$ cat config.mk
export PLATFORM = asap7
export DESIGN_NAME = digit_serial_addsub
export DESIGN_NICKNAME = d
export VERILOG_FILES = /design/src/rtl/digit_serial_addsub.sv
export SDC_FILE = /design/constraint.sdc
export NUM_CORES = 1
export LEC_CHECK = 0
export BUFFER_PORTS_ARGS = -buffer_cell BUFx2_ASAP7_75t_R
export CORE_MARGIN = 1.2
export CORE_UTILIZATION = 40
export CORNER = TC
export DETAILED_ROUTE_END_ITERATION = 6
export GPL_TIMING_DRIVEN = 0
export MAX_ROUTING_LAYER = M5
export PLACE_DENSITY_LB_ADDON = 0.1
export SLEW_MARGIN = 10
export SYNTH_ARGS = -nofsm -noshare
export SYNTH_HDL_FRONTEND = slang
export SYNTH_SLANG_ARGS = --single-unit
export TNS_END_PERCENT = 5
$ cat constraint.sdc
# times in ps, capacitances in fF
create_clock -name clk -period 1430 [get_ports clk]
set_clock_uncertainty 10 [all_clocks]
set_input_delay 214.5 -clock clk [delete_from_list [all_inputs] [get_ports clk]]
set_output_delay 214.5 -clock clk [all_outputs]
set_load 3 [all_outputs]
$ cat src/rtl/digit_serial_addsub.sv
// Multi-digit add/subtract built around a 4-bit slice: one digit per clock, LS digit first.
// Latency: start accepted at edge E0, done pulses in the cycle after edge E0+NDIGITS.
// Backpressure: start is ignored while busy; back-to-back issue is one op per NDIGITS+1 cycles.
//
// Ports:
//   clk, reset        : clock and synchronous active-high reset (reset wins over everything)
//   start             : request pulse, accepted only when busy=0
//   opa, opb, subtract: operands and op select, sampled on the accepted start edge
//   busy, done        : busy while digits are being processed; done is a one-cycle pulse
//   result, cout      : registered W-bit result and carry out (subtract: 1 = no borrow)
//   overflow          : two's-complement overflow of the W-bit operation
module digit_serial_addsub #(
  parameter int NDIGITS = 4
) (
  input  logic                   clk,
  input  logic                   reset,
  input  logic                   start,
  input  logic [4*NDIGITS-1:0]   opa,
  input  logic [4*NDIGITS-1:0]   opb,
  input  logic                   subtract,
  output logic                   busy,
  output logic                   done,
  output logic [4*NDIGITS-1:0]   result,
  output logic                   cout,
  output logic                   overflow
);

  localparam int W  = 4 * NDIGITS;
  localparam int IW = (NDIGITS > 1) ? $clog2(NDIGITS) : 1;

  typedef enum logic {IDLE = 1'b0, RUN = 1'b1} state_t;

  state_t          state, state_nxt;
  logic [W-1:0]    a_q, b_q, work_q, work_nxt;
  logic            carry_q;
  logic [IW-1:0]   idx_q;
  logic            last;
  logic [3:0]      a_dig, b_dig;
  logic [4:0]      sum;
  logic            c3;

  // ---------------------------------------------------------------
  // Digit slice
  // ---------------------------------------------------------------
  always_comb begin
    a_dig    = '0;
    b_dig    = '0;
    work_nxt = work_q;
    for (int d = 0; d < NDIGITS; d++) begin
      if (idx_q == IW'(d)) begin
        a_dig = a_q[4*d +: 4];
        b_dig = b_q[4*d +: 4];
      end
    end
    // Full 5-bit sum so the digit carry is never lost to truncation.
    sum = {1'b0, a_dig} + {1'b0, b_dig} + {4'b0000, carry_q};
    // Carry into bit 3 recovered from the sum bit: s3 = a3 ^ b3 ^ c3.
    c3  = sum[3] ^ a_dig[3] ^ b_dig[3];
    for (int d = 0; d < NDIGITS; d++) begin
      if (idx_q == IW'(d)) begin
        work_nxt[4*d +: 4] = sum[3:0];
      end
    end
  end

  assign last = (idx_q == IW'(NDIGITS - 1));

  // ---------------------------------------------------------------
  // FSM: state register / next state / outputs
  // ---------------------------------------------------------------
  always_ff @(posedge clk) begin
    if (reset) begin
      state <= IDLE;
    end else begin
      state <= state_nxt;
    end
  end

  always_comb begin
    state_nxt = state;
    case (state)
      IDLE:    if (start) state_nxt = RUN;
      RUN:     if (last)  state_nxt = IDLE;
      default: state_nxt = IDLE;
    endcase
  end

  always_comb begin
    busy = (state == RUN);
  end

  // ---------------------------------------------------------------
  // Datapath
  // ---------------------------------------------------------------
  always_ff @(posedge clk) begin
    if (reset) begin
      a_q      <= '0;
      b_q      <= '0;
      work_q   <= '0;
      carry_q  <= 1'b0;
      idx_q    <= '0;
      done     <= 1'b0;
      result   <= '0;
      cout     <= 1'b0;
      overflow <= 1'b0;
    end else begin
      done <= 1'b0;
      case (state)
        IDLE: begin
          if (start) begin
            a_q     <= opa;
            // Subtraction as A + ~B + 1: the +1 enters as the initial carry.
            b_q     <= subtract ? ~opb : opb;
            carry_q <= subtract;
            idx_q   <= '0;
          end
        end
        RUN: begin
          work_q  <= work_nxt;
          carry_q <= sum[4];
          idx_q   <= idx_q + 1'b1;
          if (last) begin
            result   <= work_nxt;
            cout     <= sum[4];
            overflow <= c3 ^ sum[4];
            done     <= 1'b1;
          end
        end
        default: ;
      endcase
    end
  end

endmodule

==> flow_summary_export.csv, run 1 <==
group,metric,value,unit
global_routing,first_pass_grt_wire_length,1.487,mm
critical_path,timing.critical_path.arrival,575,ps
clock_tree,clock_latency,62,ps
clock_tree,cts_tree,"done",
cells_and_area,finalNetCount,456,
synthesis,ys_warn_count,1,
place,gp_congestion,0.6161,
drt,antenna_left,0,
synthesis,netlist.top_cell.by_area,"DFFHQNx1_ASAP7_75t_R",
sta,worst-slew-pin-transition,108.0,ps
sta,finalSetupViolCount,0,
place,io_buffers,52,
critical_path,startpoint_type,"flop",
drt,detailed_routing_iterations_pass_1,2,
clock_tree,clk_root_buffer_cell,"BUFx4_ASAP7_75t_R",
hold_path,min-delay-path-class,"flop to flop",
sta,final_min_period_over_clock_period,0.3745,
synthesis,yosysUniqueCellTypes,25,
power_and_ir_drop,vdd_drop_max,979.0,µV
synthesis,syn-cell-area,47.01,µm²
drt,dr.first_iter.drc_count,84,
floorplan,die_h,13.24,µm
cells_and_area,fill_cells,630,
critical_path,end_kind,"flop",
critical_path,required,1470,ps
cells_and_area,area_delta_synth_final,16.25,%
floorplan,die_w,13.24,µm
global_routing,grt_max_degree,11,
drt,wl_m3,438,µm
clock_tree,clk_transition_reported_paths,21,ps
floorplan,ioPinCount,56,
power_and_ir_drop,fin_total_pwr,124.2,µW
synthesis,synthesis.area_per_instance,0.1328,µm²
global_routing,globalRoute.totalOverflow,0,
clock_tree,clock_sinks,67,
synthesis,synth.yosys.seq_area_share,0.4156,
drt,wl_m4,31,µm
power_and_ir_drop,cell_pwr_density,2272,mW/mm²
synthesis,synth.net_count,393,
drt,number_of_vias_per_cell_after_detailed_routing,6.200,
synthesis,post_synth_main_area_contributors,"DFFHQNx1_ASAP7_75t_R, OA211x2_ASAP7_75t_R, NAND2x1_ASAP7_75t_R, XOR2x2_ASAP7_75t_R, BUFx2_ASAP7_75t_R",
sta,hold_violations,0,
sta,slew_viol_final,0,
drt,drt_wl_total,911,µm
sta,finalSetupTns,0,ps
sta,fin_worst_hold_slack,42.45,ps
clock_tree,tritoncts.num_buffers,9,
global_routing,grt.total_usage,0.08524,
synthesis,ys_seq_elements,67,
cells_and_area,drive_gt1_frac,0.4608,
clock_tree,hold_buf_cts,0,
floorplan,design.core.area,113.2,µm²
floorplan,initial_core_util,0.4154,
critical_path,critPathKind,"flop to flop",
status,outcome,"finished clean",
power_and_ir_drop,p_leak,0.04783,µW
floorplan,die-area,175.3,µm²
drt,detailroute.via_count,3094,
cells_and_area,insertedDiodeCount,0,
clock_tree,postCtsSetupBuffers,0,
place,place.detailed.hpwl,679.3,µm
sta,unrepaired_setup_endpoints_after_global_routing,"false",
clock_tree,htree_levels,3,
global_routing,number_of_global_route_vias_before_repair,3120,
cells_and_area,final_core_utilization,0.4829,
synthesis,post-synth-top-area-fraction,0.4156,
sta,period_minus_slack,535.5,ps
drt,top_layer,"M5",
drt,wirelength_m2,404,µm
drt,wire_per_inst,1.826,µm
job,maxCapViolations,0,
clock_tree,post_cts_resized,0,
sta,slew_headroom,0.6623,
synthesis,syn_inst,354,
clock_tree,cts_buffer_depth,2,
drt,remaining_drc_errors,0,
floorplan,std_cell_rows,39,
critical_path,critical_path.max_fanout,10,
sta,maxClockFrequency,1.867,GHz
## layout make-up
type,count,area [µm²],share of cell area
flip-flops and latches,67,19.54,0.3575
clock buffers,14,1.502,0.02748
repair buffers,52,3.791,0.06937
multi-input cells,215,23.20,0.4245
well taps,78,2.274,0.04162
clock inverters,1,0.07290,0.001334
plain buffers,29,2.377,0.04349
inverters,43,1.895,0.03469
## cell families (layout without fill, tap and decap cells)
family          count (synthesis)  after routing  share of synthesized area
buf+inv                        72            139                    0.09088
fa+ha+maj                       5              5                    0.01861
flops                          67             67                     0.4156
compound gates                102            102                     0.2438
simple gates                   89             89                     0.1656
xor+xnor                       19             19                    0.06545
## state kept, by name (all words and copies together), names as in the netlist
name      cells
a_q          16
b_q          16
busy          1
carry_q       1
cout          1
done          1
idx_q         2
overflow      1
result       16
work_q       12
## per-stage QoR
stage	cells	cell area, µm²	setup slack [ps]
5_1_grt	499	54.65	874.7
4_1_cts	499	54.65	894.9
3_5_place_dp	484	53.07	894.0
3_3_place_gp	484	53.07	894.5
2_1_floorplan	354	47.01	945.2
6_report	499	54.65	894.5
## critical path: stages (launching register included)
cell and delay (ps):
DFFHQNx1_ASAP7_75t_R 56, BUFx6f_ASAP7_75t_R 24, BUFx12f_ASAP7_75t_R 21, BUFx2_ASAP7_75t_R 38, BUFx2_ASAP7_75t_R 44, OR2x2_ASAP7_75t_R 29
OAI21x1_ASAP7_75t_R 10, AO21x1_ASAP7_75t_R 29, FAx1_ASAP7_75t_R 39, INVx1_ASAP7_75t_R 15, MAJx2_ASAP7_75t_R 33, MAJx2_ASAP7_75t_R 31
FAx1_ASAP7_75t_R 80, INVx1_ASAP7_75t_R 28, OA211x2_ASAP7_75t_R 32
## per-layer routing
layer	global-route usage	up-vias
M1	-	1291
M2	0.1426	1647
M3	0.1342	118
M4	0.01427	38
M5	0.02729	0
M6	-	0
M7	-	-
## cells in the mapped netlist (all sizes together)
cell	count
AND2	1
AND3	5
AO21	19
AO22	1
AO33	1
AOI21	9
AOI211	1
BUF	29
DFFHQN	67
FA	3
INV	43
MAJ	2
NAND2	61
NOR2	7
OA21	2
OA211	62
OAI21	7
OR2	9
OR3	6
XNOR2	2
XOR2	17
## placed cells by master (no fill, tap or decap), types with 2 or more instances in the layout
cell / instances
INVx1_ASAP7_75t_R: 42
AND3x1_ASAP7_75t_R: 5
NOR2x1_ASAP7_75t_R: 7
FAx1_ASAP7_75t_R: 3
NAND2x1_ASAP7_75t_R: 61
XOR2x2_ASAP7_75t_R: 17
OR3x1_ASAP7_75t_R: 6
BUFx4_ASAP7_75t_R: 9
OAI21x1_ASAP7_75t_R: 7
XNOR2x1_ASAP7_75t_R: 2
BUFx2_ASAP7_75t_R: 81
AO21x2_ASAP7_75t_R: 2
AOI21x1_ASAP7_75t_R: 9
BUFx4f_ASAP7_75t_R: 2
MAJx2_ASAP7_75t_R: 2
OR2x2_ASAP7_75t_R: 9
DFFHQNx1_ASAP7_75t_R: 67
AO21x1_ASAP7_75t_R: 17
OA21x2_ASAP7_75t_R: 2
OA211x2_ASAP7_75t_R: 62
## power by group
group          switching, µW  internal [µW]
sequential              2.36           59.4
combinational           12.5           12.4
clock                   19.0           18.4
## final timing paths
check             slack [ps]      start  cells past startpoint          to
setup / recovery         894   idx_q[0]                     14  work_q[11]
hold / removal            42  result[1]                      1   result[1]
setup reg to reg         894   idx_q[0]                     14  work_q[11]
hold reg to reg           42  result[1]                      1   result[1]
Power figures use the tool's default switching activity.
==> run 2: changes to the inputs <==
==> constraint.sdc (replaced) <==
# times in ps, capacitances in fF
create_clock -name clk -period 430 [get_ports clk]
set_clock_uncertainty 10 [all_clocks]
set_input_delay 64.5 -clock clk [delete_from_list [all_inputs] [get_ports clk]]
set_output_delay 64.5 -clock clk [all_outputs]
set_load 3 [all_outputs]
==> run 2 against run 1 <==
Net effect: the flow now finishes with violations (setup timing); largest power group unchanged; global-route usage fell by 0.16 points; total power grew to 3.9 times the previous value; maximum frequency rose by 22%; wire length grew 0.22%; sequential share of layout area fell by 1.3 points; critical endpoint is now work_q[7]; clock-buffer cell count did not move; clock power grew to 5.0 times the previous value; critical path type unchanged; final cell count increased by 2.2%; combinational power grew to 3.5 times the previous value; worst hold slack got worse by 21 ps.
==> flow_summary_export.csv, run 2 (synthesis gave the netlist of run 1 again) <==
group,metric,value,unit
cells_and_area,insertedDiodeCount,0,
place,io_buffers,52,
clock_tree,clock_latency,62,ps
global_routing,grt_util_m4,0.01783,
drt,wire_per_inst,1.790,µm
status,failing_checks,"setup timing",
floorplan,initial_core_util,0.4154,
hold_path,holdCritStartpoint,"opa[11]",
floorplan,die-area,175.3,µm²
sta,final_critical_path_setup_slack,-7.472,ps
sta,maxClockFrequency,2.286,GHz
critical_path,worstReg2RegStart,"idx_q[0]",
critical_path,required,470,ps
critical_path,reg2reg_to,"work_q[7]",
hold_path,min-delay-path-class,"primary input to flop",
global_routing,globalRoute.totalOverflow,0,
cells_and_area,drive_gt1_frac,0.4769,
sta,slew_headroom,0.6613,
global_routing,global_route.usage.m3,0.1259,
drt,wl_m4,39,µm
sta,period_minus_slack,437.5,ps
cells_and_area,final_cell_mix,"BUFx2_ASAP7_75t_R, DFFHQNx1_ASAP7_75t_R, OA211x2_ASAP7_75t_R, NAND2x1_ASAP7_75t_R, INVx1_ASAP7_75t_R",
place,placed_area,53.45,µm²
global_routing,number_of_global_route_vias_before_repair,3026,
clock_tree,clk_root_buffer_cell,"BUFx4_ASAP7_75t_R",
cells_and_area,area_delta_synth_final,20.72,%
drt,drt_wl_total,913,µm
status,outcome,"finished, violations left",
sta,hold_violations,0,
clock_tree,clock_sinks,67,
cells_and_area,final_core_utilization,0.5015,
power_and_ir_drop,cell_pwr_density,8437,mW/mm²
clock_tree,tritoncts.num_buffers,9,
floorplan,std_cell_rows,39,
sta,worst-slew-pin-transition,108.4,ps
drt,number_of_vias_per_cell_after_detailed_routing,6.259,
clock_tree,clk_transition_reported_paths,23,ps
clock_tree,hold_buf_cts,0,
cells_and_area,layout_commonest_cell,"BUFx2_ASAP7_75t_R",
clock_tree,cts_tree,"done",
global_routing,first_pass_grt_wire_length,1.458,mm
place,gp_congestion,0.5917,
global_routing,busiest_layer,"M2",
cells_and_area,top_regs,"a_q (16), b_q (16), result (16)",
global_routing,grt_max_degree,13,
floorplan,design.core.area,113.2,µm²
hold_path,hold_end,"a_q[11]",
global_routing,globalRoutem2Util,0.1507,
floorplan,die_h,13.24,µm
drt,wirelength_m2,408,µm
power_and_ir_drop,p_leak,0.05186,µW
critical_path,end_kind,"flop",
sta,slew_viol_final,0,
power_and_ir_drop,vdd_drop_max,3505,µV
hold_path,worstHoldPathCells,2,
place,place.detailed.hpwl,664.5,µm
critical_path,critPathKind,"flop to flop",
sta,finalSetupViolCount,3,
sta,finalSetupTns,-21.82,ps
drt,detailed_routing_iterations_pass_1,4,
sta,final_min_period_over_clock_period,1.017,
cells_and_area,finalNetCount,466,
critical_path,startpoint_type,"flop",
drt,antenna_left,0,
critical_path,critical_path.max_fanout,10,
floorplan,die_w,13.24,µm
clock_tree,cts_buffer_depth,2,
drt,dr.first_iter.drc_count,71,
floorplan,ioPinCount,56,
drt,remaining_drc_errors,0,
drt,detailroute.via_count,3192,
clock_tree,htree_levels,3,
job,maxCapViolations,0,
critical_path,worst_r2r_path_depth,12,
drt,wl_m3,436,µm
sta,unrepaired_setup_endpoints_after_global_routing,"true",
critical_path,timing.critical_path.arrival,478,ps
global_routing,grt.total_usage,0.08366,
cells_and_area,final_cell_area,56.75,µm²
critical_path,ff2ff_setup_slack,-7,ps
run 2: changes by cell type in the layout (fill, tap and decap cells not counted):
cell                 before  now
BUFx3_ASAP7_75t_R         0   11
BUFx2_ASAP7_75t_R        81   77
BUFx10_ASAP7_75t_R        1    3
BUFx24_ASAP7_75t_R        0    2
BUFx4f_ASAP7_75t_R        2    0
BUFx12f_ASAP7_75t_R       1    2
INVx1_ASAP7_75t_R        42   41
INVx2_ASAP7_75t_R         1    2
INVx5_ASAP7_75t_R         0    1
run 2: repair_timing:
| item | in CTS | in global routing |
|---|---|---|
| setup buffers | 9 | 2 |
| setup endpoints to repair | 7 | 5 |
| resized for setup | 1 | 0 |
| pin swaps | 6 | 4 |
run 2: cell type report:
type	count	area (µm²)
Fill cell	611	56.41
Multi-Input combinational cell	215	23.20
Sequential cell	67	19.54
Timing Repair Buffer	63	4.753
Buffer	28	2.493
Clock buffer	14	2.406
Tap cell	78	2.274
Inverter	43	1.910
Clock inverter	2	0.1750
run 2: worst max-delay path: stages (launching register included):
cell	delay, ps
DFFHQNx1_ASAP7_75t_R	56
BUFx6f_ASAP7_75t_R	23
BUFx12f_ASAP7_75t_R	18
BUFx12f_ASAP7_75t_R	19
OA211x2_ASAP7_75t_R	31
AO21x1_ASAP7_75t_R	28
FAx1_ASAP7_75t_R	31
INVx1_ASAP7_75t_R	15
MAJx2_ASAP7_75t_R	30
MAJx2_ASAP7_75t_R	29
FAx1_ASAP7_75t_R	70
INVx1_ASAP7_75t_R	30
OA211x2_ASAP7_75t_R	33
run 2: power breakdown:
| part | switching [µW] | internal (µW) | total [µW] |
|---|---|---|---|
| logic | 42.9 | 45.0 | 87.9 |
| registers | 7.89 | 197 | 205 |
| clock network | 70.5 | 115 | 186 |
| total | 121 | 357 | 479 |
run 2: metal layers:
layer	share of wire	vias to the layer above
M1	-	1311
M6	0	0
M2	0.45	1709
M5	0.031	0
M4	0.043	36
M3	0.48	136
M7	0	-
run 2: how the worst max path moves through the flow:
| stage | endpoint | startpoint | depth (start not counted) | slack, ps |
|---|---|---|---|---|
| global route | work_q[7] | idx_q[0] | 12 | -19 |
| floorplan | overflow | idx_q[0] | 14 | -21 |
| finish | work_q[7] | idx_q[0] | 12 | -7 |
| CTS | work_q[11] | idx_q[0] | 12 | 1 |
| detailed placement | work_q[11] | idx_q[0] | 13 | -63 |
| global placement | work_q[11] | idx_q[0] | 13 | -62 |
run 2: stage by stage:
stage	power, µW	instances	hold WS [ps]	setup slack (ps)
after floorplan	282.2	354	41.38	-21.27
after global placement	297.7	484	42.60	-62.08
after detailed placement	297.9	484	43.04	-62.75
after CTS	480.6	508	20.58	1.069
after global routing	492.0	510	17.77	-19.48
final	478.8	510	21.35	-7.472
==> run 3: changes to the inputs <==
--- a/config.mk
+++ b/config.mk
@@ -6,8 +6,10 @@
 export NUM_CORES = 1
 export LEC_CHECK = 0
 export BUFFER_PORTS_ARGS = -buffer_cell BUFx2_ASAP7_75t_R
+export CELL_PAD_IN_SITES_DETAIL_PLACEMENT = 1
+export CELL_PAD_IN_SITES_GLOBAL_PLACEMENT = 1
 export CORE_MARGIN = 1.2
-export CORE_UTILIZATION = 40
+export CORE_UTILIZATION = 35
 export CORNER = TC
 export DETAILED_ROUTE_END_ITERATION = 6
 export GPL_TIMING_DRIVEN = 0
==> run 3 against run 2 <==
Net effect: the flow now finishes without violations; via count decreased by 1.5%; clock-buffer cell count stayed put; combinational power barely moved; utilization decreased by 7.2 points; register-to-register slack gained 15 ps; non-clock buffer count increased by 1; sequential power barely moved; first-iteration DRC count shrank 17%; worst setup slack better by 15 ps; critical path type unchanged; largest cell class unchanged.
==> flow_summary_export.csv, run 3 (synthesis gave the netlist of run 1 again) <==
group,metric,value,unit
drt,wl_m4,39,µm
global_routing,first_pass_grt_wire_length,1.552,mm
critical_path,required,471,ps
floorplan,design.core.area,130.4,µm²
drt,wire_per_inst,1.874,µm
cells_and_area,finalNetCount,467,
cells_and_area,area_delta_synth_final,19.26,%
power_and_ir_drop,fin_total_pwr,420.6,µW
job,maxCapViolations,0,
clock_tree,hold_buf_cts,0,
sta,worst-slew-pin-transition,101.0,ps
sta,slew_viol_final,0,
sta,unrepaired_setup_endpoints_after_global_routing,"true",
global_routing,number_of_global_route_vias_before_repair,3251,
sta,maxClockFrequency,2.368,GHz
sta,finalSetupTns,0,ps
power_and_ir_drop,cell_pwr_density,7503,mW/mm²
drt,dr.first_iter.drc_count,59,
floorplan,initial_core_util,0.3604,
sta,final_min_period_over_clock_period,0.9821,
critical_path,critPathKind,"flop to flop",
sta,finalSetupViolCount,0,
sta,fin_worst_hold_slack,22.44,ps
floorplan,die_h,13.99,µm
clock_tree,clock_sinks,67,
cells_and_area,final_cell_area,56.06,µm²
sta,period_minus_slack,422.3,ps
place,placed_area,53.63,µm²
cells_and_area,top_regs,"a_q (16), b_q (16), result (16)",
place,place.detailed.hpwl,726.8,µm
global_routing,grt.total_usage,0.08321,
critical_path,end_kind,"flop",
global_routing,globalRoute.totalOverflow,0,
hold_path,min-delay-path-class,"primary input to flop",
drt,remaining_drc_errors,0,
floorplan,die-area,195.7,µm²
drt,detailed_routing_iterations_pass_1,3,
clock_tree,cts_buffer_depth,2,
drt,wirelength_m2,406,µm
critical_path,startpoint_type,"flop",
status,outcome,"finished clean",
drt,number_of_vias_per_cell_after_detailed_routing,6.093,
sta,hold_violations,0,
clock_tree,cts_tree,"done",
drt,antenna_left,0,
sta,slew_headroom,0.6843,
clock_tree,clk_root_buffer_cell,"BUFx4_ASAP7_75t_R",
power_and_ir_drop,vdd_drop_max,1741,µV
floorplan,ioPinCount,56,
critical_path,critical_path.max_fanout,9,
drt,detailroute.via_count,3144,
clock_tree,tritoncts.num_buffers,9,
clock_tree,clk_transition_reported_paths,21,ps
critical_path,timing.critical_path.arrival,463,ps
cells_and_area,drive_gt1_frac,0.4769,
clock_tree,htree_levels,3,
cells_and_area,insertedDiodeCount,0,
floorplan,die_w,13.99,µm
global_routing,grt_max_degree,11,
power_and_ir_drop,p_leak,0.05031,µW
drt,wl_m3,476,µm
place,gp_congestion,0.5836,
drt,drt_wl_total,967,µm
cells_and_area,layout_commonest_cell,"BUFx2_ASAP7_75t_R",
place,io_buffers,52,
cells_and_area,final_cell_mix,"BUFx2_ASAP7_75t_R, DFFHQNx1_ASAP7_75t_R, OA211x2_ASAP7_75t_R, NAND2x1_ASAP7_75t_R, INVx1_ASAP7_75t_R",
floorplan,std_cell_rows,42,
clock_tree,clock_latency,62,ps
run 3: cell type report:
type                            count  area, µm²
Inverter                           43      1.925
Tap cell                           84      2.449
Sequential cell                    67      19.54
Fill cell                         832      74.37
Multi-Input combinational cell    215      23.20
Timing Repair Buffer               64      4.841
Clock buffer                       14      1.545
Clock inverter                      1    0.07290
Buffer                             28      2.493
run 3: routing by layer:
layer | share of wire | vias to the layer above | global-route usage
M1 | - | 1314 | -
M2 | 0.42 | 1685 | 0.1332
M3 | 0.49 | 107 | 0.1327
M4 | 0.040 | 38 | 0.01424
M5 | 0.047 | 0 | 0.03041
M6 | 0 | 0 | -
M7 | 0 | - | -
run 3: path summary, 6_finish.rpt:
| kind | slack (ps) | depth (start not counted) | endpoint | start |
|---|---|---|---|---|
| min | 22 | 2 | a_q[2] | opa[2] |
| max reg2reg | 8 | 12 | work_q[11] | idx_q[0] |
| max | 8 | 12 | work_q[11] | idx_q[0] |
| min reg2reg | 42 | 1 | result[2] | result[2] |
run 3: stage by stage:
stage                     instances  setup slack, ps  utilization
after floorplan                 354           -21.27            -
after global placement          490           -67.63       0.4111
after detailed placement        490           -70.71       0.4111
after CTS                       512            2.769       0.4269
after global routing            516           -11.89       0.4298
final                           516            7.716       0.4298
run 3: worst max-delay path, stage by stage, from the launching register on:
cell and delay [ps]:
DFFHQNx1_ASAP7_75t_R 56, BUFx6f_ASAP7_75t_R 23, BUFx12f_ASAP7_75t_R 19, BUFx12f_ASAP7_75t_R 19, OA211x2_ASAP7_75t_R 31, AO21x1_ASAP7_75t_R 29
FAx1_ASAP7_75t_R 30, INVx1_ASAP7_75t_R 13, MAJx2_ASAP7_75t_R 28, MAJx2_ASAP7_75t_R 29, FAx1_ASAP7_75t_R 61, INVx1_ASAP7_75t_R 28
OA211x2_ASAP7_75t_R 32
run 3: power breakdown:
group	switching (µW)	total, µW	internal [µW]
registers	7.77	205	198
clock network	62.5	127	64.6
logic	43.0	87.9	44.9
total	113	421	307
run 3: what timing repair did:
action,in CTS,in global routing
resized for setup,0,2
setup buffers,8,4
pin swaps,4,3
endpoints found under the setup margin,8,4
